The PDK used here is IHP SG13G2 with a modified .lib file: the timing, capacitance and power values were changed, while the .lef, .gds and wire RC files are unchanged. All results below are for the modified .lib, and differ from what the original PDK gives.

### config.mk
export PLATFORM = ihp-sg13g2
export DESIGN_NAME = covid_nios2_qsys_0_oci_trace_fifo
export DESIGN_NICKNAME = d
export VERILOG_FILES = /design/src/rtl/covid_nios2_qsys_0_oci_trace_fifo.sv
export SDC_FILE = /design/constraint.sdc
export NUM_CORES = 1
export LEC_CHECK = 0
export ABC_AREA = 1
export BUFFER_PORTS_ARGS = -buffer_cell sg13g2_buf_2
export CAP_MARGIN = 20
export CELL_PAD_IN_SITES_DETAIL_PLACEMENT = 1
export CELL_PAD_IN_SITES_GLOBAL_PLACEMENT = 2
export CORE_AREA = 17 17 368 371
export CTS_CLUSTER_SIZE = 7
export DETAILED_ROUTE_END_ITERATION = 8
export DIE_AREA = 0 0 385 388
export GPL_TIMING_DRIVEN = 1
export LIB_FILES = /design/modified/sg13g2_stdcell_typ_1p20V_25C.lib
export PLACE_DENSITY_LB_ADDON = 0.1
export SLEW_MARGIN = 20
export SYNTH_ARGS = -nofsm -noshare
export SYNTH_HDL_FRONTEND = slang
export SYNTH_SLANG_ARGS = --single-unit
### constraint.sdc
create_clock -name clk -period 4.2 [get_ports clk]
set_clock_uncertainty 0.05 [all_clocks]
set_input_delay 0 -clock clk [delete_from_list [all_inputs] [get_ports clk]]
set_output_delay 0 -clock clk [all_outputs]
set_load 0.01 [all_outputs]
### src/rtl/covid_nios2_qsys_0_oci_trace_fifo.sv
// Nios II OCI trace capture buffer: stores each dct_count change as a tagged
// {count, data} word in a FIFO, with freeze/end handling and status counters.
//
// state      | meaning
// CAPTURE    | trace events are written into the FIFO
// FROZEN     | test_ending seen; no writes, reads still drain
// ENDED      | test_has_ended seen; no writes, reads still drain
module covid_nios2_qsys_0_oci_trace_fifo #(
    parameter int DATA_W  = 30,
    parameter int COUNT_W = 4,
    parameter int DEPTH   = 16,
    parameter int MODE    = 0
) (
    input  logic                        clk,
    input  logic                        reset,
    input  logic [DATA_W-1:0]           dct_buffer,
    input  logic [COUNT_W-1:0]          dct_count,
    input  logic                        test_ending,
    input  logic                        test_has_ended,
    input  logic                        rd_req,
    output logic [DATA_W+COUNT_W-1:0]   rd_data,
    output logic                        rd_valid,
    output logic [$clog2(DEPTH):0]      level,
    output logic                        empty,
    output logic                        full,
    output logic                        overflow,
    output logic                        frozen,
    output logic                        ended,
    output logic [15:0]                 capture_total
);

    localparam int AW = $clog2(DEPTH);
    localparam int LW = AW + 1;
    localparam int WW = DATA_W + COUNT_W;

    typedef enum logic [1:0] {
        ST_CAPTURE = 2'd0,
        ST_FROZEN  = 2'd1,
        ST_ENDED   = 2'd2
    } state_t;

    state_t             state_q, state_d;
    logic [COUNT_W-1:0] prev_count_q, prev_count_d;
    logic [AW-1:0]      wr_ptr_q, wr_ptr_d;
    logic [AW-1:0]      rd_ptr_q, rd_ptr_d;
    logic [LW-1:0]      level_q, level_d;
    logic               overflow_q, overflow_d;
    logic               frozen_q, frozen_d;
    logic               ended_q, ended_d;
    logic [WW-1:0]      rd_data_q, rd_data_d;
    logic               rd_valid_q, rd_valid_d;
    logic [15:0]        total_q, total_d;

    logic [WW-1:0]      mem_q [DEPTH];
    logic               mem_we;
    logic [WW-1:0]      mem_wdata;

    logic               evt;
    logic               cap_evt;
    logic               is_full;
    logic               rd_ok;
    logic               lvl_inc;

    assign mem_wdata = {dct_count, dct_buffer};

    always_comb begin
        state_d      = state_q;
        prev_count_d = dct_count;
        wr_ptr_d     = wr_ptr_q;
        rd_ptr_d     = rd_ptr_q;
        level_d      = level_q;
        overflow_d   = overflow_q;
        rd_data_d    = rd_data_q;
        total_d      = total_q;
        mem_we       = 1'b0;
        lvl_inc      = 1'b0;

        evt     = (dct_count != prev_count_q);
        // test_has_ended wins over a coincident event; test_ending does not
        cap_evt = (state_q == ST_CAPTURE) && evt && !test_has_ended;
        is_full = (level_q == LW'(DEPTH));
        rd_ok   = rd_req && (level_q != '0);

        rd_valid_d = rd_ok;
        if (rd_ok) begin
            rd_data_d = mem_q[rd_ptr_q];
            rd_ptr_d  = rd_ptr_q + 1'b1;
        end

        if (cap_evt) begin
            if (total_q != 16'hFFFF) begin
                total_d = total_q + 1'b1;
            end
            if (!is_full || rd_ok) begin
                mem_we   = 1'b1;
                lvl_inc  = 1'b1;
                wr_ptr_d = wr_ptr_q + 1'b1;
            end else if (MODE == 1) begin
                // overwrite: oldest entry is discarded, occupancy unchanged
                mem_we     = 1'b1;
                wr_ptr_d   = wr_ptr_q + 1'b1;
                rd_ptr_d   = rd_ptr_q + 1'b1;
                overflow_d = 1'b1;
            end else begin
                overflow_d = 1'b1;
            end
        end

        if (lvl_inc && !rd_ok) begin
            level_d = level_q + 1'b1;
        end else if (!lvl_inc && rd_ok) begin
            level_d = level_q - 1'b1;
        end

        if (test_has_ended) begin
            state_d = ST_ENDED;
        end else if (state_q == ST_CAPTURE && test_ending) begin
            state_d = ST_FROZEN;
        end

        frozen_d = (state_d != ST_CAPTURE);
        ended_d  = (state_d == ST_ENDED);
    end

    always_ff @(posedge clk) begin
        if (reset) begin
            state_q      <= ST_CAPTURE;
            prev_count_q <= '0;
            wr_ptr_q     <= '0;
            rd_ptr_q     <= '0;
            level_q      <= '0;
            overflow_q   <= 1'b0;
            frozen_q     <= 1'b0;
            ended_q      <= 1'b0;
            rd_data_q    <= '0;
            rd_valid_q   <= 1'b0;
            total_q      <= '0;
        end else begin
            state_q      <= state_d;
            prev_count_q <= prev_count_d;
            wr_ptr_q     <= wr_ptr_d;
            rd_ptr_q     <= rd_ptr_d;
            level_q      <= level_d;
            overflow_q   <= overflow_d;
            frozen_q     <= frozen_d;
            ended_q      <= ended_d;
            rd_data_q    <= rd_data_d;
            rd_valid_q   <= rd_valid_d;
            total_q      <= total_d;
        end
    end

    // storage needs no reset; pointers and level define what is valid
    always_ff @(posedge clk) begin
        if (mem_we && !reset) begin
            mem_q[wr_ptr_q] <= mem_wdata;
        end
    end

    assign rd_data       = rd_data_q;
    assign rd_valid      = rd_valid_q;
    assign level         = level_q;
    assign empty         = (level_q == '0);
    assign full          = (level_q == LW'(DEPTH));
    assign overflow      = overflow_q;
    assign frozen        = frozen_q;
    assign ended         = ended_q;
    assign capture_total = total_q;

endmodule

### ihp-sg13g2_excerpts/config.mk
# From ihp-sg13g2/config.mk (excerpt)
# A value set with ?= is a default, which the design's own settings replace.
export DONT_USE_CELLS += \
sg13g2_lgcp_1 \
sg13g2_sighold \
sg13g2_slgcp_1 \
sg13g2_dfrbp_2
export MIN_ROUTING_LAYER    ?= Metal2
export MAX_ROUTING_LAYER    ?= Metal5
### ihp-sg13g2_excerpts/tech.lef
# From ihp-sg13g2/lef/sg13g2_tech.lef (excerpt)
LAYER Metal2
  TYPE ROUTING ;
  DIRECTION VERTICAL ;
  PITCH 0.48 ;
  WIDTH 0.20 ;
END Metal2
LAYER Metal3
  TYPE ROUTING ;
  DIRECTION HORIZONTAL ;
  PITCH 0.42 ;
  WIDTH 0.20 ;
END Metal3
LAYER Metal4
  TYPE ROUTING ;
  DIRECTION VERTICAL ;
  PITCH 0.48 ;
  WIDTH 0.20 ;
END Metal4
LAYER Metal5
  TYPE ROUTING ;
  DIRECTION HORIZONTAL ;
  PITCH 0.42 ;
  WIDTH 0.20 ;
END Metal5
# From ihp-sg13g2/lef/sg13g2_stdcell.lef (excerpt)
SITE CoreSite
  CLASS CORE ;
  SIZE 0.48 BY 3.78 ;
END CoreSite
### ihp-sg13g2_excerpts/setRC.tcl
# From ihp-sg13g2/setRC.tcl (excerpt)
# kohm/um and pF/um, for estimates until the routed wires are extracted.
set_layer_rc -layer Metal2 -resistance 2.53519E-03 -capacitance 1.69121E-04
set_layer_rc -layer Metal3 -resistance 1.54329E-03 -capacitance 1.82832E-04
set_layer_rc -layer Metal4 -resistance 6.31424E-04 -capacitance 1.66454E-04
set_layer_rc -layer Metal5 -resistance 6.84051E-04 -capacitance 8.57431E-05
set_wire_rc -signal -resistance 2.07259E-03 -capacitance 1.73072E-04
set_wire_rc -clock -resistance 2.48603E-03 -capacitance 1.44812E-04
### ihp-sg13g2_excerpts/modified/cells.lib
/* modified .lib (not the original values) */
/* An excerpt, not the whole library; the values are the modified ones that the flow read. Cells:
   for some kinds of gate, the type with the most total area after synthesis of run 1. Some cells of
   the worst setup path after layout of run 1 are included. Some of that path's arcs have their
   delay table, with only the index points near the path's slews and loads. Of an arc's conditions,
   only those that set its delay on the path are kept. The other tables are samples, cut to their
   first index points. Everything else is left out. */
/* /design/modified/sg13g2_stdcell_typ_1p20V_25C.lib (modified) */
library (sg13g2_stdcell_typ_1p20V_25C) {
  delay_model : table_lookup;
  capacitive_load_unit (1,pf);
  leakage_power_unit : "1pW";
  time_unit : "1ns";
  voltage_unit : "1V";
  input_threshold_pct_fall : 50;
  input_threshold_pct_rise : 50;
  nom_voltage : 1.2;
  output_threshold_pct_fall : 50;
  output_threshold_pct_rise : 50;
  slew_lower_threshold_pct_fall : 20;
  slew_lower_threshold_pct_rise : 20;
  slew_upper_threshold_pct_fall : 80;
  slew_upper_threshold_pct_rise : 80;
  power_lut_template (POWER_7x7ds1) {
    variable_1 : input_transition_time;
    variable_2 : total_output_net_capacitance;
  }
  lu_table_template (TIMING_DELAY_7x7ds1) {
    variable_1 : input_net_transition;
    variable_2 : total_output_net_capacitance;
  }
  power_lut_template (passive_POWER_7x1ds1) {
    variable_1 : input_transition_time;
  }
  cell (sg13g2_a221oi_1) {
    area : 14.5152;
    cell_leakage_power : 200.477;
    pin (Y) {
      direction : "output";
      function : "!((A1*A2)+(B1*B2)+C1)";
      timing () {
        related_pin : "A1";
        timing_sense : negative_unate;
        timing_type : combinational;
        cell_rise (TIMING_DELAY_7x7ds1) {
          index_1 ("0.0186, 0.0966");
          index_2 ("0.001, 0.0234");
          values ( \
            "0.175136, 0.504054", \
            "0.221625, 0.553992" \
          );
        }
      }
    }
    pin (A1) {
      direction : "input";
      capacitance : 0.00305555;
    }
    pin (A2) {
      direction : "input";
      capacitance : 0.00309254;
    }
    pin (B1) {
      direction : "input";
      capacitance : 0.00301227;
    }
    pin (B2) {
      direction : "input";
      capacitance : 0.00311121;
    }
    pin (C1) {
      direction : "input";
      capacitance : 0.00294158;
    }
  }
  cell (sg13g2_and2_1) {
    area : 9.072;
    cell_leakage_power : 222.928;
    pin (X) {
      direction : "output";
      function : "(A*B)";
      timing () {
        related_pin : "A";
        timing_sense : positive_unate;
        timing_type : combinational;
        cell_rise (TIMING_DELAY_7x7ds1) {
          index_1 ("0.0186, 0.0966, 0.174");
          index_2 ("0.001, 0.0234");
          values ( \
            "0.126628, 0.258007", \
            "0.188111, 0.321348", \
            "0.228457, 0.363272" \
          );
        }
      }
    }
    pin (A) {
      direction : "input";
      capacitance : 0.00233916;
    }
    pin (B) {
      direction : "input";
      capacitance : 0.00233323;
    }
  }
  cell (sg13g2_buf_1) {
    area : 7.2576;
    cell_leakage_power : 180.92;
    pin (X) {
      direction : "output";
      function : "A";
    }
    pin (A) {
      direction : "input";
      capacitance : 0.00278397;
    }
  }
  cell (sg13g2_buf_2) {
    area : 9.072;
    pin (X) {
      direction : "output";
      function : "A";
      timing () {
        related_pin : "A";
        timing_sense : positive_unate;
        timing_type : combinational;
        cell_fall (TIMING_DELAY_7x7ds1) {
          index_1 ("0.0186, 0.0966, 0.174");
          index_2 ("0.001, 0.0468, 0.078");
          values ( \
            "0.106833, 0.214494, 0.275985", \
            "0.170325, 0.280261, 0.341901", \
            "0.212068, 0.325337, 0.387245" \
          );
        }
      }
    }
    pin (A) {
      direction : "input";
      capacitance : 0.00322169;
    }
  }
  cell (sg13g2_dfrbpq_1) {
    area : 48.9888;
    cell_leakage_power : 1118.03;
    pin (Q) {
      direction : "output";
      function : "IQ";
      timing () {
        related_pin : "CLK";
        timing_sense : non_unate;
        timing_type : rising_edge;
        cell_rise (TIMING_DELAY_7x7ds1) {
          index_1 ("0.0186, 0.0966");
          index_2 ("0.001, 0.0234, 0.039");
          values ( \
            "0.196953, 0.279161, 0.333739", \
            "0.244293, 0.327225, 0.381949" \
          );
        }
      }
    }
    pin (CLK) {
      direction : "input";
      capacitance : 0.00326822;
      internal_power () {
        rise_power (passive_POWER_7x1ds1) {
          index_1 ("0.0186, 0.0966");
          values ( \
            "0.00839557, 0.00810198" \
          );
        }
      }
    }
    pin (D) {
      direction : "input";
      capacitance : 0.00167515;
    }
    pin (RESET_B) {
      direction : "input";
      capacitance : 0.00600226;
    }
    ff (IQ,IQN) {
      clear : "RESET_B'";
      clocked_on : "CLK";
      next_state : "D";
    }
  }
  cell (sg13g2_inv_1) {
    area : 5.4432;
    cell_leakage_power : 93.2447;
    pin (Y) {
      direction : "output";
      function : "!(A)";
      timing () {
        related_pin : "A";
        timing_sense : negative_unate;
        timing_type : combinational;
        cell_fall (TIMING_DELAY_7x7ds1) {
          index_1 ("0.0966, 0.174, 0.3294");
          index_2 ("0.001, 0.0234");
          values ( \
            "0.0698442, 0.207416", \
            "0.088716, 0.267335", \
            "0.112584, 0.356998" \
          );
        }
      }
    }
    pin (A) {
      direction : "input";
      capacitance : 0.00283878;
    }
  }
  cell (sg13g2_mux2_1) {
    area : 18.144;
    cell_leakage_power : 406.459;
    pin (X) {
      direction : "output";
      function : "(!S*A0)+(S*A1)";
      timing () {
        related_pin : "A0";
        timing_sense : positive_unate;
        timing_type : combinational;
        cell_rise (TIMING_DELAY_7x7ds1) {
          index_1 ("0.0186, 0.0966");
          index_2 ("0.001, 0.0234, 0.039");
          values ( \
            "0.0847611, 0.160528, 0.208152", \
            "0.122863, 0.198986, 0.246714" \
          );
        }
      }
    }
    pin (A0) {
      direction : "input";
      capacitance : 0.00364252;
    }
    pin (A1) {
      direction : "input";
      capacitance : 0.00377884;
    }
    pin (S) {
      direction : "input";
      capacitance : 0.00661591;
    }
  }
  cell (sg13g2_nand2_1) {
    area : 7.2576;
    cell_leakage_power : 98.3072;
    pin (Y) {
      direction : "output";
      function : "!(A*B)";
      internal_power () {
        related_pin : "B";
        rise_power (POWER_7x7ds1) {
          index_1 ("0.0186, 0.0966");
          index_2 ("0.001, 0.0234");
          values ( \
            "0.00178388, 0.0019188", \
            "0.00164437, 0.00179431" \
          );
        }
      }
    }
    pin (A) {
      direction : "input";
      capacitance : 0.00380943;
    }
    pin (B) {
      direction : "input";
      capacitance : 0.00393112;
    }
  }
  cell (sg13g2_nand4_1) {
    area : 10.8864;
    pin (Y) {
      direction : "output";
      function : "!(A*B*C*D)";
      timing () {
        related_pin : "A";
        timing_sense : negative_unate;
        timing_type : combinational;
        cell_rise (TIMING_DELAY_7x7ds1) {
          index_1 ("0.0966, 0.174");
          index_2 ("0.001, 0.0234");
          values ( \
            "0.0924445, 0.235836", \
            "0.114526, 0.296532" \
          );
        }
      }
    }
    pin (A) {
      direction : "input";
      capacitance : 0.00378976;
    }
    pin (B) {
      direction : "input";
      capacitance : 0.00397365;
    }
    pin (C) {
      direction : "input";
      capacitance : 0.00399837;
    }
    pin (D) {
      direction : "input";
      capacitance : 0.00395913;
    }
  }
  cell (sg13g2_nor2_1) {
    area : 7.2576;
    cell_leakage_power : 145.945;
    pin (Y) {
      direction : "output";
      function : "!(A+B)";
    }
    pin (A) {
      direction : "input";
      capacitance : 0.0035576;
    }
    pin (B) {
      direction : "input";
      capacitance : 0.0034153;
    }
  }
  cell (sg13g2_nor3_2) {
    area : 16.3296;
    pin (Y) {
      direction : "output";
      function : "!(A+B+C)";
      timing () {
        related_pin : "B";
        timing_sense : negative_unate;
        timing_type : combinational;
        cell_fall (TIMING_DELAY_7x7ds1) {
          index_1 ("0.0966, 0.174");
          index_2 ("0.001, 0.0468");
          values ( \
            "0.105495, 0.250559", \
            "0.135512, 0.321775" \
          );
        }
      }
    }
    pin (A) {
      direction : "input";
      capacitance : 0.00673884;
    }
    pin (B) {
      direction : "input";
      capacitance : 0.00672961;
    }
    pin (C) {
      direction : "input";
      capacitance : 0.00651906;
    }
  }
  cell (sg13g2_o21ai_1) {
    area : 9.072;
    cell_leakage_power : 202.624;
    pin (Y) {
      direction : "output";
      function : "!((A1+A2)*B1)";
      timing () {
        related_pin : "B1";
        timing_sense : negative_unate;
        timing_type : combinational;
        when : "(!A1 * A2)";
        cell_fall (TIMING_DELAY_7x7ds1) {
          index_1 ("0.0966, 0.174, 0.3294");
          index_2 ("0.001, 0.0234, 0.039");
          values ( \
            "0.0677407, 0.217675, 0.30378", \
            "0.0823106, 0.262229, 0.354174", \
            "0.100952, 0.330932, 0.438603" \
          );
        }
      }
      internal_power () {
        related_pin : "B1";
        rise_power (POWER_7x7ds1) {
          index_1 ("0.0186, 0.0966, 0.174");
          index_2 ("0.001, 0.0234, 0.039");
          values ( \
            "0.00191602, 0.00249704, 0.00248842", \
            "0.0017425, 0.00223001, 0.0022741", \
            "0.00191025, 0.00206635, 0.00222062" \
          );
        }
      }
    }
    pin (A1) {
      direction : "input";
      capacitance : 0.00357384;
    }
    pin (A2) {
      direction : "input";
      capacitance : 0.00354104;
    }
    pin (B1) {
      direction : "input";
      capacitance : 0.00340221;
    }
  }
  cell (sg13g2_or2_1) {
    area : 9.072;
    cell_leakage_power : 228.641;
    pin (X) {
      direction : "output";
      function : "(A+B)";
      timing () {
        related_pin : "A";
        timing_sense : positive_unate;
        timing_type : combinational;
        cell_rise (TIMING_DELAY_7x7ds1) {
          index_1 ("0.0186, 0.0966");
          index_2 ("0.001, 0.0234, 0.039");
          values ( \
            "0.0862411, 0.187182, 0.253634", \
            "0.143102, 0.244843, 0.311376" \
          );
        }
      }
    }
    pin (A) {
      direction : "input";
      capacitance : 0.00229594;
    }
    pin (B) {
      direction : "input";
      capacitance : 0.00213632;
    }
  }
  cell (sg13g2_tiehi) {
    area : 7.2576;
    cell_leakage_power : 106.261;
    pin (L_HI) {
      direction : "output";
      function : "1";
    }
  }
  cell (sg13g2_xnor2_1) {
    area : 14.5152;
    cell_leakage_power : 447.964;
    pin (Y) {
      direction : "output";
      function : "!(A^B)";
      timing () {
        related_pin : "A";
        timing_sense : non_unate;
        timing_type : combinational;
        cell_rise (TIMING_DELAY_7x7ds1) {
          index_1 ("0.0186, 0.0966, 0.174");
          index_2 ("0.001, 0.0234, 0.039");
          values ( \
            "0.0957371, 0.32809, 0.486371", \
            "0.144211, 0.384706, 0.543627", \
            "0.174323, 0.433606, 0.5939" \
          );
        }
      }
    }
    pin (A) {
      direction : "input";
      capacitance : 0.00781429;
    }
    pin (B) {
      direction : "input";
      capacitance : 0.00707275;
    }
  }
}
# results with the modified .lib
# Word level (Yosys, flattened, before mapping)
# Memory sizes are Yosys's and may differ from the RTL's. A register that Yosys moved wholly into a read port is not among the register bits.
# Index checks and enable logic that the tools add are counted.
word_totals:
  regBits: 39
  latchBits: 0
  ram_bits: 544
  mem_bits_ro: 0
  output_inout_bits: 61
  memories: 1
classes:
  n_addsub: 5
  multipliers: 0
  div_mod_pow: 0
  order_cmp: 0
  eq_ne: 4
  shifts: 0
  n_mux: 8
  n_bitwise: 1
  reduce_logical: 21
memory_table:
  columns: ["name", "depth", "width", "rd", "rd_ports_with_merged_regs", "wr", "line_no", "rtl"]
  rows:
  - ["mem_q", 16, 34, 1, 1, 1, "54", "logic [WW-1:0] mem_q [DEPTH];"]
ops:
  columns: ["operator", "count"]
  rows:
  - ["$add 16x1->16 const B", 1]
  - ["$ne 16x16->1 const B", 1]
  - ["$mux 5", 2]
  - ["$add 4x1->4 const B", 2]
  - ["$logic_and 1x1->1", 7]
  - ["$reduce_and 2->1", 3]
  - ["$add 5x1->5 const B", 1]
  - ["$eq 5x5->1 const B", 1]
  - ["$logic_not 1->1", 5]
  - ["$logic_not 5->1", 1]
  - ["$reduce_bool 5->1", 1]
  - ["$sub 5x1->5 const B", 1]
  - ["$mux 1", 4]
  - ["$mux 2", 2]
  - ["$ne 4x4->1", 1]
  - ["$reduce_bool 2->1", 2]
  - ["$eq 2x2->1 const B", 1]
  - ["$logic_not 2->1", 1]
  - ["$logic_or 1x1->1", 1]
  - ["$not 1->1", 1]

# Depth between registers and ports, before layout
# Gate-level depths: netlist of run 1.
logic_depth:
  depth_word: 9
  ltp_mapped: 15

# Worst setup path after synthesis of run 1
# OpenSTA, ideal clock, no wires.
synth_path:
  kind: "register to register"
  startpoint: "reg total_q[1] (netlist: capture_total[1])"
  endpoint: "reg total_q[7] (netlist: capture_total[7])"
  setup_ns: 0.169
  arrival_ns: 3.055
  t_required_ns: 3.981
  path_slack_ns: 0.926
  path_stages_with_launch: 13
  path_cell_list: "dfrbpq_1 -> nand3_1 -> nor2_2 -> nand4_1 -> nor2_2 -> nand4_1 -> nor2b_2 -> nand4_1 -> buf_4 -> buf_16 -> nand2_2 -> nand2_2 -> a21oi_2"
synth_between:
  elab_chain_cells: 2
synth_lines:
  columns: ["item", "line_no", "rtl"]
  rows:
  - ["start, declared", "52", "logic [15:0] total_q, total_d;"]
  - ["start signal, assigned", "149", "total_q <= total_d;"]
  - ["parallel branches: the longest is 2 deep, another holds $add 16x1->16", null, null]
# Parallel ways; which one is timed is not known.
# A chain may end at the register's enable or synchronous reset.

# Worst setup path in the final report of run 1
layout_path:
  startpoint: "reg level_q[1] (netlist: level[1])"
  endpoint: "mem mem_q[2][20] (netlist bit)"
layout_between:
  elab_chain_cells: 8
layout_lines:
  columns: ["item", "line_no", "rtl"]
  rows:
  - ["start, declared", "46", "logic [LW-1:0] level_q, level_d;"]
  - ["start signal, assigned", "143", "level_q <= level_d;"]
  - ["$eq 5x5->1 or $reduce_bool 5->1 (tied branches)", "81, 82", null]
  - ["$logic_not 1->1 or $logic_and 1x1->1 (tied branches)", "94, 82", null]
  - ["$logic_or 1x1->1 *", "94", "if (!is_full || rd_ok) begin"]
  - ["$mux 1 *", "94", null]
  - ["$mux 1 *", "90", "if (cap_evt) begin"]
  - ["$logic_and 1x1->1 *", "155", "if (mem_we && !reset) begin"]
  - ["$mux 1 *", "155", null]
  - ["$mux 1 (implied by the code) *", "156", "mem_q[wr_ptr_q] <= mem_wdata;"]
  - ["end, declared", "54", null]
# Every way passes the cells marked *; elsewhere a longest branch is shown, timed or not.

# Use of the excerpt's cells after synthesis of run 1
synth_cell_usage:
  columns: ["lib_cell", "count", "total_area_um2"]
  rows:
  - ["dfrbpq_1", 617, 30226.1]
  - ["o21ai_1", 747, 6776.8]
  - ["nand2_1", 653, 4739.2]
  - ["buf_1", 198, 1437.0]
  - ["a221oi_1", 93, 1349.9]
  - ["inv_1", 135, 734.8]
  - ["nor2_1", 87, 631.4]
  - ["buf_2", 62, 562.5]
  - ["nand4_1", 24, 261.3]
  - ["mux2_1", 11, 199.6]
  - ["xnor2_1", 9, 130.6]
  - ["and2_1", 10, 90.7]
  - ["or2_1", 4, 36.3]
  - ["nor3_2", 1, 16.3]
  - ["tiehi", 1, 7.3]
  - ["types not in the excerpt (19)", 430, 4208.8]
  - ["total", 3082, 51408.6]

# Cell delays on the worst setup path of the routed design of run 1
# Loads are pin plus wire capacitance. Wire resistance can move a delay away from a plain table lookup.
layout_path_start:
  kind: "register to register"
  launch_clk_at_ns: 0.7271
layout_path_arcs:
  columns: ["lib_cell", "arc", "edges", "input_wire_delay_ns", "input_slew_ns", "load_pF", "arc_delay_ns"]
  rows:
  - ["dfrbpq_1", "CLK to Q", "rise to rise", 0.0000, 0.0464, 0.0198, 0.2829]
  - ["inv_1", "A to Y", "rise to fall", 0.0002, 0.1106, 0.0153, 0.1655]
  - ["nand4_1", "A to Y", "fall to rise", 0.0001, 0.1261, 0.0155, 0.2028]
  - ["nor3_2", "B to Y", "rise to fall", 0.0002, 0.1705, 0.0042, 0.1469]
  - ["buf_2", "A to X", "fall to fall", 0.0000, 0.0923, 0.0245, 0.2228]
  - ["nor2_2", "B to Y", "fall to rise", 0.0008, 0.0887, 0.0256, 0.2709]
  - ["buf_1", "A to X", "rise to rise", 0.0007, 0.2671, 0.0240, 0.3349]
  - ["nand4_1", "A to Y", "rise to fall", 0.0003, 0.1842, 0.0180, 0.4527]
  - ["nand2b_2", "A_N to Y", "fall to fall", 0.0001, 0.4404, 0.0458, 0.5513]
  - ["buf_8", "A to X", "fall to fall", 0.0013, 0.4841, 0.1004, 0.3951]
  - ["buf_1", "A to X", "fall to fall", 0.0043, 0.1177, 0.0523, 0.3709]
  - ["nand2_1", "A to Y", "fall to rise", 0.0012, 0.2911, 0.0050, 0.1568]
  - ["o21ai_1", "B1 to Y", "rise to fall", 0.0000, 0.1316, 0.0060, 0.1107]
layout_path_end:
  arrival_ns: 4.4008
  t_required_ns: 4.6983
  path_slack_ns: 0.2975

# results with the modified .lib
==> results of run 1 <==
stage by stage:
stage | util | setup WS (ns) | instance area, um^2 | TNS [ns] | hold WS, ns
floorplan | - | 0.9264 | 55880 | 0 | 0.1338
detailed placement | 0.4749 | -0.4750 | 58490 | -1.354 | 0.2891
global placement | 0.4749 | -0.2690 | 58490 | -0.7005 | 0.2793
global route | 0.5243 | -0.08191 | 64580 | -0.7603 | 0.1857
CTS | 0.5224 | 0.07721 | 64350 | 0 | 0.1575
finish | 0.5243 | 0.2975 | 64580 | 0 | 0.2508
layout make-up:
class / count / area [um^2] / area share
clock buffer: 115 / 5180 / 0.08021
tie: 617 / 4478 / 0.06934
multi-input combinational: 2039 / 18020 / 0.2790
timing repair buffer: 616 / 5910 / 0.09150
sequential: 617 / 30230 / 0.4680
inverter: 138 / 767.5 / 0.01188
cells in the final DEF (no fill, tap or decap), types with 2 or more instances in the layout:
master	n
sg13g2_o21ai_1	747
sg13g2_nand2_1	652
sg13g2_dfrbpq_1	617
sg13g2_tiehi	617
sg13g2_buf_1	345
sg13g2_buf_2	181
sg13g2_a21oi_1	135
sg13g2_inv_1	131
sg13g2_buf_16	114
sg13g2_nand3_1	100
sg13g2_a221oi_1	93
sg13g2_nor2_1	87
sg13g2_nand2b_1	78
sg13g2_buf_8	42
sg13g2_dlygate4sd3_1	39
sg13g2_nand4_1	24
sg13g2_nor2b_1	21
sg13g2_a22oi_1	16
sg13g2_nor3_1	14
sg13g2_mux2_1	11
sg13g2_a21o_1	10
sg13g2_and2_1	10
sg13g2_buf_4	10
sg13g2_xnor2_1	9
sg13g2_nand2b_2	7
sg13g2_inv_2	6
sg13g2_nand2_2	6
sg13g2_nor2_2	4
sg13g2_or2_1	4
sg13g2_nor4_1	3
sg13g2_nor2b_2	2
sg13g2_a21oi_2	2
worst max-delay path, cell delays in order, from the launching register on:
cell,delay [ns]
sg13g2_dfrbpq_1,0.28
sg13g2_inv_1,0.17
sg13g2_nand4_1,0.20
sg13g2_nor3_2,0.15
sg13g2_buf_2,0.22
sg13g2_nor2_2,0.27
sg13g2_buf_1,0.33
sg13g2_nand4_1,0.45
sg13g2_nand2b_2,0.55
sg13g2_buf_8,0.40
sg13g2_buf_1,0.37
sg13g2_nand2_1,0.16
sg13g2_o21ai_1,0.11
sequential cells by signal (all words and copies together) (netlist names), 2 cells and up:
register and cells:
wr_ptr_q 4, state_q 2, mem_q 544, level 5, rd_data 34, rd_ptr_q 4
prev_count_q 4, capture_total 16
kinds of logic after synthesis:
family / after synthesis
XOR/XNOR: 10
buffers and inverters: 425
other: 1
multiplexers: 11
AND/OR/NAND/NOR: 1015
flip-flops: 617
AO/OA/AOI/OAI: 1003
metal layers:
layer	GRT usage	share of wire	vias to the layer above
Metal1	-	-	12460
Metal2	0.2826	0.55	11420
Metal3	0.1764	0.43	384
Metal4	0.001186	0.023	4
Metal5	0	0.00012	-
power groups by stage:
stage / clock [uW] / sequential, uW / combinational [uW]
floorplan: 0 / 6770 / 1270
global placement: 0 / 6800 / 1990
detailed placement: 0 / 6810 / 2030
CTS: 5830 / 6720 / 2080
global route: 6060 / 6750 / 2350
finish: 5780 / 6720 / 2070
worst max path at each step:
stage | start | endpoint
5_1_grt | capture_total[1] | capture_total[11]
4_1_cts | level[1] | mem_q[1][8]
3_5_place_dp | level[1] | level[2]
6_report | level[1] | mem_q[2][20]
2_1_floorplan | capture_total[1] | capture_total[7]
3_3_place_gp | level[1] | level[2]
what timing repair did:
action                                 CTS  global route
pin swaps                                2             7
setup buffers                            2            15
hold buffers                            39             0
setup endpoints to repair               15           257
gates resized for setup                  3            35
endpoints found under the hold margin  279             0
==> metrics.log, run 1 <==
INFO  metric post-synth-top-area-cell = sg13g2_dfrbpq_1
INFO  metric hp-class = in -> reg
INFO  metric cts.clk_slew.worst_paths = 0.05 ns
INFO  metric worst-slew-pin-transition = 0.7175 ns
INFO  metric max_slew_margin = 0.7138
INFO  metric switching_share = 0.2578
INFO  metric synth_area_per_cell = 16.68 um^2
INFO  metric largest_net_degree_at_the_start_of_global_routing = 17
INFO  metric report.final.slew_viol_count = 0
INFO  metric power.sequential.fraction = 0.461
INFO  metric antenna_found_initial = 0
INFO  metric global_route.usage.total = 0.1124
INFO  metric failing_checks = fanout limit
INFO  metric synth_most_common_cell = sg13g2_o21ai_1
INFO  metric finalCriticalPeriod = 3.903 ns
INFO  metric vias_per_cell = 5.859
INFO  metric via_count = 24270
INFO  metric clockBufferDepth = 3
INFO  metric regToRegStartpoint = level[1]
INFO  metric num_rows = 93
INFO  metric tritoncts = done
INFO  metric final-instance-count-excl-fill = 4142
INFO  metric power_density = 225.6 nW/um^2
INFO  metric p_leak = 6.671 uW
INFO  metric nWellTaps = 0
INFO  metric routedWlPerCell = 31.19 um
INFO  metric power.net_switching = 3756 uW
INFO  metric synthSimpleGateAreaFrac = 0.1547
INFO  metric cp_max_fo = 8
INFO  metric startpoint_type = register
INFO  metric ant_nets = 0
INFO  metric clockPowerShare = 0.397
INFO  metric ctsRootBufferMaster = sg13g2_buf_16
INFO  metric period_share = 0.9292
INFO  metric syn_to_final_growth = 25.62%
INFO  metric timing.reg2reg.setup_slack = 0.30 ns
INFO  metric timing.final.hold_violations = 0
INFO  metric number_of_i_o_port_buffers = 99
INFO  metric numCtsBuffers = 106
INFO  metric crit_type = reg -> reg
INFO  metric detail_route.wirelength = 129200 um
INFO  metric ys_dominant_reg_cell = sg13g2_dfrbpq_1
INFO  metric synthMuxAreaShare = 0.003882
INFO  metric maxCapViolCount = 0
INFO  metric post_synth_inst_count = 3082
INFO  metric vdd_ir_drop_max = 9967 uV
INFO  metric placed_cells = 3971
INFO  metric design.portCount = 100
INFO  metric detailroute.wirelength.metal3 = 55680 um
INFO  metric internal_power = 10810 uW
INFO  metric setup_viol_count_final = 0
INFO  metric grt_remaining_overflow = 0
INFO  metric ys_seq_area_frac = 0.5880
INFO  metric crit_required = 4.70 ns
INFO  metric min_from = dct_buffer[19]
INFO  metric finalPower = 14570 uW
INFO  metric yosys-top-cells-area = sg13g2_dfrbpq_1 (59%), sg13g2_o21ai_1 (13%), sg13g2_nand2_1 (9.2%)
INFO  metric drt_first_pass_iters = 5
INFO  metric synth.top_cell.area_share = 0.5880
INFO  metric detailroute.wirelength.metal4 = 2935 um
INFO  metric wl_metal2 = 70540 um
INFO  metric filler_cell_count = 8197
INFO  metric synth_comb_area_leader = compound AO/OA/AOI/OAI gates
INFO  metric via_count_of_the_first_global_routing_pass = 25630
INFO  metric h-tree-depth = 4
INFO  metric power_frac_comb = 0.142
INFO  metric compound_gate_portion_of_the_synthesized_area = 0.1883
INFO  metric chipHeight = 388 um
INFO  metric fanout_violations = 1
INFO  metric synth_commonest_cells = sg13g2_o21ai_1 (747), sg13g2_nand2_1 (653), sg13g2_dfrbpq_1 (617), sg13g2_buf_1 (198)
INFO  metric antenna-diode-count = 0
INFO  metric run_status = finished, violations left
INFO  metric drtIter0Drc = 1323
INFO  metric crit-reg2reg-capture = mem_q[2][20]
INFO  metric finalNetCount = 4174
INFO  metric routabilityCongestion = 0.4491
INFO  metric initial_core_util = 0.4174
INFO  metric crit_arrival = 4.40 ns
INFO  metric post-dp-hpwl = 97020 um
INFO  metric timing.hold.worst_endpoint = mem_q[9][19]
INFO  metric floorplan.core_area = 123200 um^2
INFO  metric ys.warnings.count = 1
INFO  metric die_footprint = 149400 um^2
INFO  metric dieWidth = 385 um
INFO  metric insertion_delay = 0.73 ns
INFO  metric post_synth_cell_types = 34
INFO  metric synthesis.area = 51410 um^2
INFO  metric drcViolationCount = 0
INFO  metric clkSinkCount = 617
INFO  metric first_pass_grt_wire_length = 194900 um
INFO  metric fmaxAchievable = 0.2562 GHz
INFO  metric cell_depth_of_the_worst_min_delay_path = 4
INFO  metric synth.ff_latch_count = 617
INFO  metric rr_worst_depth = 12
INFO  metric synthXorXnorAreaFrac = 0.002823
INFO  metric end_kind = register
INFO  metric drive_gt1_frac = 0.09078
Power figures use the tool's default switching activity.
==> run 2, diff against run 1 <==
--- a/config.mk
+++ b/config.mk
@@ -16,6 +16,7 @@
 export DIE_AREA = 0 0 385 388
 export GPL_TIMING_DRIVEN = 1
 export LIB_FILES = /design/modified/sg13g2_stdcell_typ_1p20V_25C.lib
+export MAX_ROUTING_LAYER = Metal4
 export PLACE_DENSITY_LB_ADDON = 0.1
 export SLEW_MARGIN = 20
 export SYNTH_ARGS = -nofsm -noshare
# results with the modified .lib
==> metrics.log, run 2 (synthesis results as in run 1) <==
INFO  metric end_kind = register
INFO  metric report.final.slew_viol_count = 0
INFO  metric dieWidth = 385 um
INFO  metric clockBufferDepth = 3
INFO  metric drtIter0Drc = 1364
INFO  metric finalHoldWorstSlack = 0.2473 ns
INFO  metric global_route.usage.total = 0.1553
INFO  metric tritoncts = done
INFO  metric routedWlPerCell = 31.22 um
INFO  metric via_count = 24310
INFO  metric floorplan.core_area = 123200 um^2
INFO  metric fmaxAchievable = 0.2548 GHz
INFO  metric startpoint_type = register
INFO  metric final.setup.tns = 0 ns
INFO  metric worst-slew-pin-transition = 0.7331 ns
INFO  metric num_rows = 93
INFO  metric grt_setup_unrepaired = yes
INFO  metric run_status = finished, violations left
INFO  metric die_footprint = 149400 um^2
INFO  metric chipHeight = 388 um
INFO  metric timing.reg2reg.setup_slack = 0.28 ns
INFO  metric routabilityCongestion = 0.5517
INFO  metric fanout_violations = 1
INFO  metric critical_path.startpoint = level[1]
INFO  metric vdd_ir_drop_max = 10040 uV
INFO  metric insertion_delay = 0.74 ns
INFO  metric h-tree-depth = 4
INFO  metric drt_first_pass_iters = 5
INFO  metric period_share = 0.9345
INFO  metric path_cells = inv_1, nand4_1, nor3_2, buf_2, nor2_2, buf_1, nand4_1, nand2b_1, buf_4, buf_2, nand2_1, o21ai_1
INFO  metric crit_required = 4.68 ns
INFO  metric nWellTaps = 0
INFO  metric filler_cell_count = 8203
INFO  metric power_density = 225.5 nW/um^2
INFO  metric via_count_of_the_first_global_routing_pass = 25880
INFO  metric syn_to_final_growth = 25.73%
INFO  metric max_slew_margin = 0.7076
INFO  metric failing_checks = fanout limit
INFO  metric cpPeakStageDelay = 0.49 ns
INFO  metric detailroute.wirelength.metal3 = 55870 um
INFO  metric crit-reg2reg-capture = mem_q[2][9]
INFO  metric number_of_i_o_port_buffers = 99
INFO  metric detail_route.wirelength = 129400 um
INFO  metric maxCapViolCount = 0
INFO  metric detailroute.wirelength.metal4 = 2685 um
INFO  metric finalPower = 14580 uW
INFO  metric finalNetCount = 4178
INFO  metric regToRegStartpoint = level[1]
INFO  metric setup.worst_path.end = mem_q[2][9]
INFO  metric initial_core_util = 0.4174
INFO  metric drive_gt1_frac = 0.09310
INFO  metric ant_nets = 0
INFO  metric antenna-diode-count = 0
INFO  metric antenna_found_initial = 0
INFO  metric cell_at_the_slowest_stage_of_the_critical_path = sg13g2_buf_4
INFO  metric ctsRootBufferMaster = sg13g2_buf_16
INFO  metric finalCriticalPeriod = 3.925 ns
INFO  metric final_cell_mix = sg13g2_o21ai_1 (747), sg13g2_nand2_1 (652), sg13g2_dfrbpq_1 (617), sg13g2_tiehi (617), sg13g2_buf_1 (338)
INFO  metric numCtsBuffers = 106
INFO  metric mostFrequentLayoutCell = sg13g2_o21ai_1
INFO  metric design.portCount = 100
INFO  metric setup_viol_count_final = 0
INFO  metric wl_metal2 = 70870 um
INFO  metric drcViolationCount = 0
INFO  metric vias_per_cell = 5.863
INFO  metric first_pass_grt_wire_length = 195500 um
INFO  metric largest_net_degree_at_the_start_of_global_routing = 17
INFO  metric hp-class = in -> reg
INFO  metric grt_remaining_overflow = 0
INFO  metric largest_register_ff_count = 544
INFO  metric crit_arrival = 4.41 ns
INFO  metric post-dp-hpwl = 97020 um
INFO  metric p_leak = 6.663 uW
INFO  metric cts.clk_slew.worst_paths = 0.05 ns
INFO  metric timing.final.hold_violations = 0
INFO  metric largest-register = mem_q
INFO  metric crit_type = reg -> reg
INFO  metric rr_worst_depth = 12
INFO  metric cp_max_fo = 8
INFO  metric clkSinkCount = 617
-- run 2: changes by cell type in the layout (fill, tap and decap cells not counted) --
cell          change
sg13g2_buf_1      -7
sg13g2_inv_2      -1
sg13g2_buf_4      +1
sg13g2_inv_1      +1
sg13g2_buf_2     +10
-- run 2: what timing repair did --
item                                    4_1_cts  5_1_grt
hold buffers                                 39        0
resized for setup                             3       46
cloned                                        0        0
endpoints found under the hold margin       279        0
setup buffers                                 2       19
endpoints found under the setup margin       15      266
pin swaps                                     2        8
-- run 2: worst min path at each step --
| stage | from | endpoint | slack (ns) | depth (start not counted) |
|---|---|---|---|---|
| floorplan | test_ending | frozen | 0.13 | 2 |
| global placement | dct_buffer[17] | mem_q[12][17] | 0.28 | 3 |
| detailed placement | ended | ended | 0.29 | 1 |
| CTS | dct_buffer[17] | mem_q[12][17] | 0.16 | 4 |
| global route | dct_buffer[17] | mem_q[12][17] | 0.20 | 4 |
| finish | dct_buffer[19] | mem_q[9][19] | 0.25 | 4 |
-- run 2: layer usage --
metal / vias up / global-route usage / part of all wire
Metal1: 12460 / - / -
Metal2: 11440 / 0.2831 / 0.55
Metal3: 405 / 0.1760 / 0.43
Metal4: 0 / 0.001355 / 0.021
Metal5: - / - / 0
-- run 2: final cells by class --
cell class	instances	area [um^2]	area share
clock buffer	115	5180	0.08014
inverter	138	765.7	0.01185
multi-input combinational	2039	18020	0.2788
sequential	617	30230	0.4676
tie	617	4478	0.06928
timing repair buffer	620	5964	0.09227
-- run 2: power by group --
group          total [uW]  internal [uW]  switching [uW]
combinational        2070            689            1380
sequential           6720           6510             206
clock                5790           3610            2180
-- run 2: critical path, delay by kind of cell (launching register included) --
kind | cells | cell delay [ns]
AND/OR/NAND/NOR | 6 | 1.71
AO/OA/AOI/OAI | 1 | 0.10
flip-flops | 1 | 0.27
buffers and inverters | 5 | 1.58
-- run 2: per-stage QoR --
| stage | setup WS [ns] | std cells | cell area (um^2) | util |
|---|---|---|---|---|
| global route | -0.08505 | 4146 | 64630 | 0.5247 |
| global placement | -0.2690 | 3971 | 58490 | 0.4749 |
| floorplan | 0.9264 | 3698 | 55880 | - |
| CTS | 0.07721 | 4127 | 64350 | 0.5224 |
| detailed placement | -0.4750 | 3971 | 58490 | 0.4749 |
| finish | 0.2751 | 4146 | 64630 | 0.5247 |
==> run 3, diff against run 2 <==
--- a/config.mk
+++ b/config.mk
@@ -5,15 +5,14 @@
 export SDC_FILE = /design/constraint.sdc
 export NUM_CORES = 1
 export LEC_CHECK = 0
-export ABC_AREA = 1
 export BUFFER_PORTS_ARGS = -buffer_cell sg13g2_buf_2
 export CAP_MARGIN = 20
 export CELL_PAD_IN_SITES_DETAIL_PLACEMENT = 1
 export CELL_PAD_IN_SITES_GLOBAL_PLACEMENT = 2
-export CORE_AREA = 17 17 368 371
+export CORE_AREA = 17 17 331 396
 export CTS_CLUSTER_SIZE = 7
 export DETAILED_ROUTE_END_ITERATION = 8
-export DIE_AREA = 0 0 385 388
+export DIE_AREA = 0 0 348 413
 export GPL_TIMING_DRIVEN = 1
 export LIB_FILES = /design/modified/sg13g2_stdcell_typ_1p20V_25C.lib
 export MAX_ROUTING_LAYER = Metal4
# results with the modified .lib
==> metrics.log, run 3 <==
INFO  metric run_status = finished, violations left
INFO  metric failing_checks = fanout limit
INFO  metric post_synth_inst_count = 1861
INFO  metric cp_max_fo = 8
INFO  metric cpPeakStageDelay = 0.75 ns
INFO  metric finalNetCount = 2812
INFO  metric path_delay_family = simple AND/OR/NAND/NOR gates
INFO  metric ant_nets = 0
INFO  metric power_density = 231.6 nW/um^2
INFO  metric maxCapViolCount = 0
INFO  metric synth_commonest_cells = sg13g2_dfrbpq_1 (617), sg13g2_mux2_1 (534), sg13g2_mux4_1 (136), sg13g2_buf_1 (85), sg13g2_a22oi_1 (71)
INFO  metric max_slew_margin = 0.4533
INFO  metric grt_setup_unrepaired = no
INFO  metric rr_worst_depth = 7
INFO  metric synth_area_per_cell = 28.30 um^2
INFO  metric ys_seq_area_frac = 0.5740
INFO  metric hp-class = in -> reg
INFO  metric dieWidth = 348 um
INFO  metric worst-slew-pin-transition = 1.371 ns
INFO  metric ctsRootBufferMaster = sg13g2_buf_16
INFO  metric setup_viol_count_final = 0
INFO  metric largest_register_ff_count = 544
INFO  metric ys_dominant_reg_cell = sg13g2_dfrbpq_1
INFO  metric crit_arrival = 4.35 ns
INFO  metric detailroute.wirelength.metal4 = 979 um
INFO  metric floorplan.core_area = 117300 um^2
INFO  metric p_leak = 6.712 uW
INFO  metric yosys-top-cells-area = sg13g2_dfrbpq_1 (57%), sg13g2_mux2_1 (18%), sg13g2_mux4_1 (9.8%)
INFO  metric vdd_ir_drop_max = 4587 uV
INFO  metric antenna_found_initial = 0
INFO  metric regToRegStartpoint = state_q[0]
INFO  metric via_count = 16590
INFO  metric clockBufferDepth = 3
INFO  metric period_share = 0.9111
INFO  metric grt_remaining_overflow = 0
INFO  metric vias_per_cell = 5.967
INFO  metric finalCriticalPeriod = 3.826 ns
INFO  metric cell_at_the_slowest_stage_of_the_critical_path = sg13g2_nand4_1
INFO  metric routedWlPerCell = 37.25 um
INFO  metric numCtsBuffers = 106
INFO  metric tritoncts = done
INFO  metric dpl-instance-area = 56750 um^2
INFO  metric chipHeight = 413 um
INFO  metric report.final.slew_viol_count = 0
INFO  metric number_of_i_o_port_buffers = 99
INFO  metric detail_route.wirelength = 103500 um
INFO  metric design.portCount = 100
INFO  metric detailroute.wirelength.metal3 = 45600 um
INFO  metric fmaxAchievable = 0.2613 GHz
INFO  metric post-synth-top-area-cell = sg13g2_dfrbpq_1
INFO  metric crit-reg2reg-capture = mem_q[0][18]
INFO  metric die_footprint = 143700 um^2
INFO  metric crit_type = reg -> reg
INFO  metric syn_to_final_growth = 18.89%
INFO  metric wl_metal2 = 56970 um
INFO  metric drive_gt1_frac = 0.1219
INFO  metric nWellTaps = 0
INFO  metric timing.reg2reg.setup_slack = 0.37 ns
INFO  metric fanout_violations = 1
INFO  metric final_cell_mix = sg13g2_dfrbpq_1 (617), sg13g2_tiehi (617), sg13g2_mux2_1 (534), sg13g2_buf_1 (180), sg13g2_buf_2 (159)
INFO  metric crit_required = 4.73 ns
INFO  metric via_count_of_the_first_global_routing_pass = 19160
INFO  metric routabilityCongestion = 0.5906
INFO  metric drcViolationCount = 0
INFO  metric synth_most_common_cell = sg13g2_dfrbpq_1
INFO  metric final_area = 62610 um^2
INFO  metric final.setup.tns = 0 ns
INFO  metric synth.top_cell.area_share = 0.5740
INFO  metric setup.worst_path.end = mem_q[0][18]
INFO  metric path_cells = nor3_1, nand4_1, buf_2, nor4_2, buf_2, buf_4, mux2_2
INFO  metric end_kind = register
INFO  metric post-dp-hpwl = 76200 um
INFO  metric num_rows = 99
INFO  metric cell_depth_of_the_worst_min_delay_path = 3
INFO  metric cts.clk_slew.worst_paths = 0.05 ns
INFO  metric clkSinkCount = 617
INFO  metric timing.critical_path.mode_cell = sg13g2_buf_2
INFO  metric global_route.usage.total = 0.1300
INFO  metric synth.ff_latch_count = 617
INFO  metric path_depth = 7
INFO  metric initial_core_util = 0.4490
INFO  metric h-tree-depth = 4
INFO  metric path_buf_inv = 3
INFO  metric synthesis.area = 52660 um^2
INFO  metric first_pass_grt_wire_length = 154600 um
INFO  metric drt_first_pass_iters = 4
INFO  metric antenna-diode-count = 0
INFO  metric drtIter0Drc = 642
INFO  metric startpoint_type = register
INFO  metric timing.final.hold_violations = 0
INFO  metric ys.warnings.count = 1
INFO  metric largest_net_degree_at_the_start_of_global_routing = 17
INFO  metric largest-register = mem_q
INFO  metric critical_path.startpoint = state_q[0]
INFO  metric post_synth_cell_types = 39
INFO  metric insertion_delay = 0.73 ns
run 3: cell count changes in the layout (fill, tap and decap cells not counted), moves of 55 or more:
cell	before	now
sg13g2_a21oi_1	135	47
sg13g2_a221oi_1	93	1
sg13g2_a22oi_1	16	71
sg13g2_buf_1	338	180
sg13g2_inv_1	132	15
sg13g2_mux2_1	11	534
sg13g2_mux4_1	0	136
sg13g2_nand2_1	652	12
sg13g2_nand2b_1	78	4
sg13g2_nand3_1	100	8
sg13g2_o21ai_1	747	9
run 3: metal layers:
layer,track usage,part of all wire,vias to the layer above
Metal5,-,0,-
Metal4,0.0008174,0.0095,0
Metal3,0.1524,0.44,94
Metal2,0.2312,0.55,7794
Metal1,-,-,8701
run 3: where the power goes:
part / switching [uW] / internal, uW / total [uW]
Combinational: 842 / 1030 / 1870
Sequential: 264 / 6620 / 6880
Clock: 2140 / 3600 / 5750
Total: 3250 / 11200 / 14500
run 3: through the flow:
stage | hold WS [ns] | std cells | total power [uW] | worst slack [ns] | utilization
2_1_floorplan | 0.04770 | 2477 | 8352 | 1.268 | -
3_3_place_gp | 0.2303 | 2624 | 8793 | 0.2627 | 0.4838
3_5_place_dp | 0.2334 | 2624 | 8827 | 0.09902 | 0.4838
4_1_cts | 0.06472 | 2779 | 14590 | 0.05297 | 0.5335
5_1_grt | 0.04941 | 2780 | 15000 | 0.05533 | 0.5338
6_report | 0.1850 | 2780 | 14500 | 0.3736 | 0.5338
run 3: how the worst min path moves through the flow:
stage / from / endpoint / slack, ns
after CTS: dct_buffer[10] / mem_q[14][10] / 0.06
after global placement: dct_buffer[14] / mem_q[15][14] / 0.23
after floorplan: test_has_ended / state_q[0] / 0.05
after global routing: dct_buffer[24] / mem_q[0][24] / 0.05
after detailed placement: dct_buffer[8] / mem_q[6][8] / 0.23
final: dct_buffer[14] / mem_q[15][14] / 0.18
run 3: final cells by class:
| type | instances | area (um^2) |
|---|---|---|
| tie | 617 | 4478 |
| sequential | 617 | 30230 |
| multi-input combinational | 1006 | 18610 |
| fill | 6713 | 54690 |
| inverter | 16 | 88.91 |
| clock buffer | 115 | 5180 |
| timing repair buffer | 409 | 4024 |
run 3: worst register-to-register path, stage by stage, from the launching register on:
cell and delay [ns]:
sg13g2_dfrbpq_1 0.26, sg13g2_nor3_1 0.54, sg13g2_nand4_1 0.75, sg13g2_buf_2 0.49, sg13g2_nor4_2 0.46, sg13g2_buf_2 0.47
sg13g2_buf_4 0.43, sg13g2_mux2_2 0.25
run 3: logic make-up (layout without fill, tap and decap cells):
logic type	Yosys count	count (layout)	share of synthesized area
AND/OR/NAND/NOR	141	141	0.02729
other	1	617	0.0001378
buffers and inverters	237	540	0.07256
AO/OA/AOI/OAI	162	162	0.03275
XOR/XNOR	16	16	0.004410
flip-flops	617	617	0.5740
multiplexers	687	687	0.2888
run 3: timing repair:
| item | CTS | global route |
|---|---|---|
| hold endpoints to repair | 369 | 0 |
| gates resized for setup | 0 | 1 |
| hold buffers | 40 | 0 |
| setup buffers | 0 | 1 |
| setup endpoints to repair | 0 | 34 |
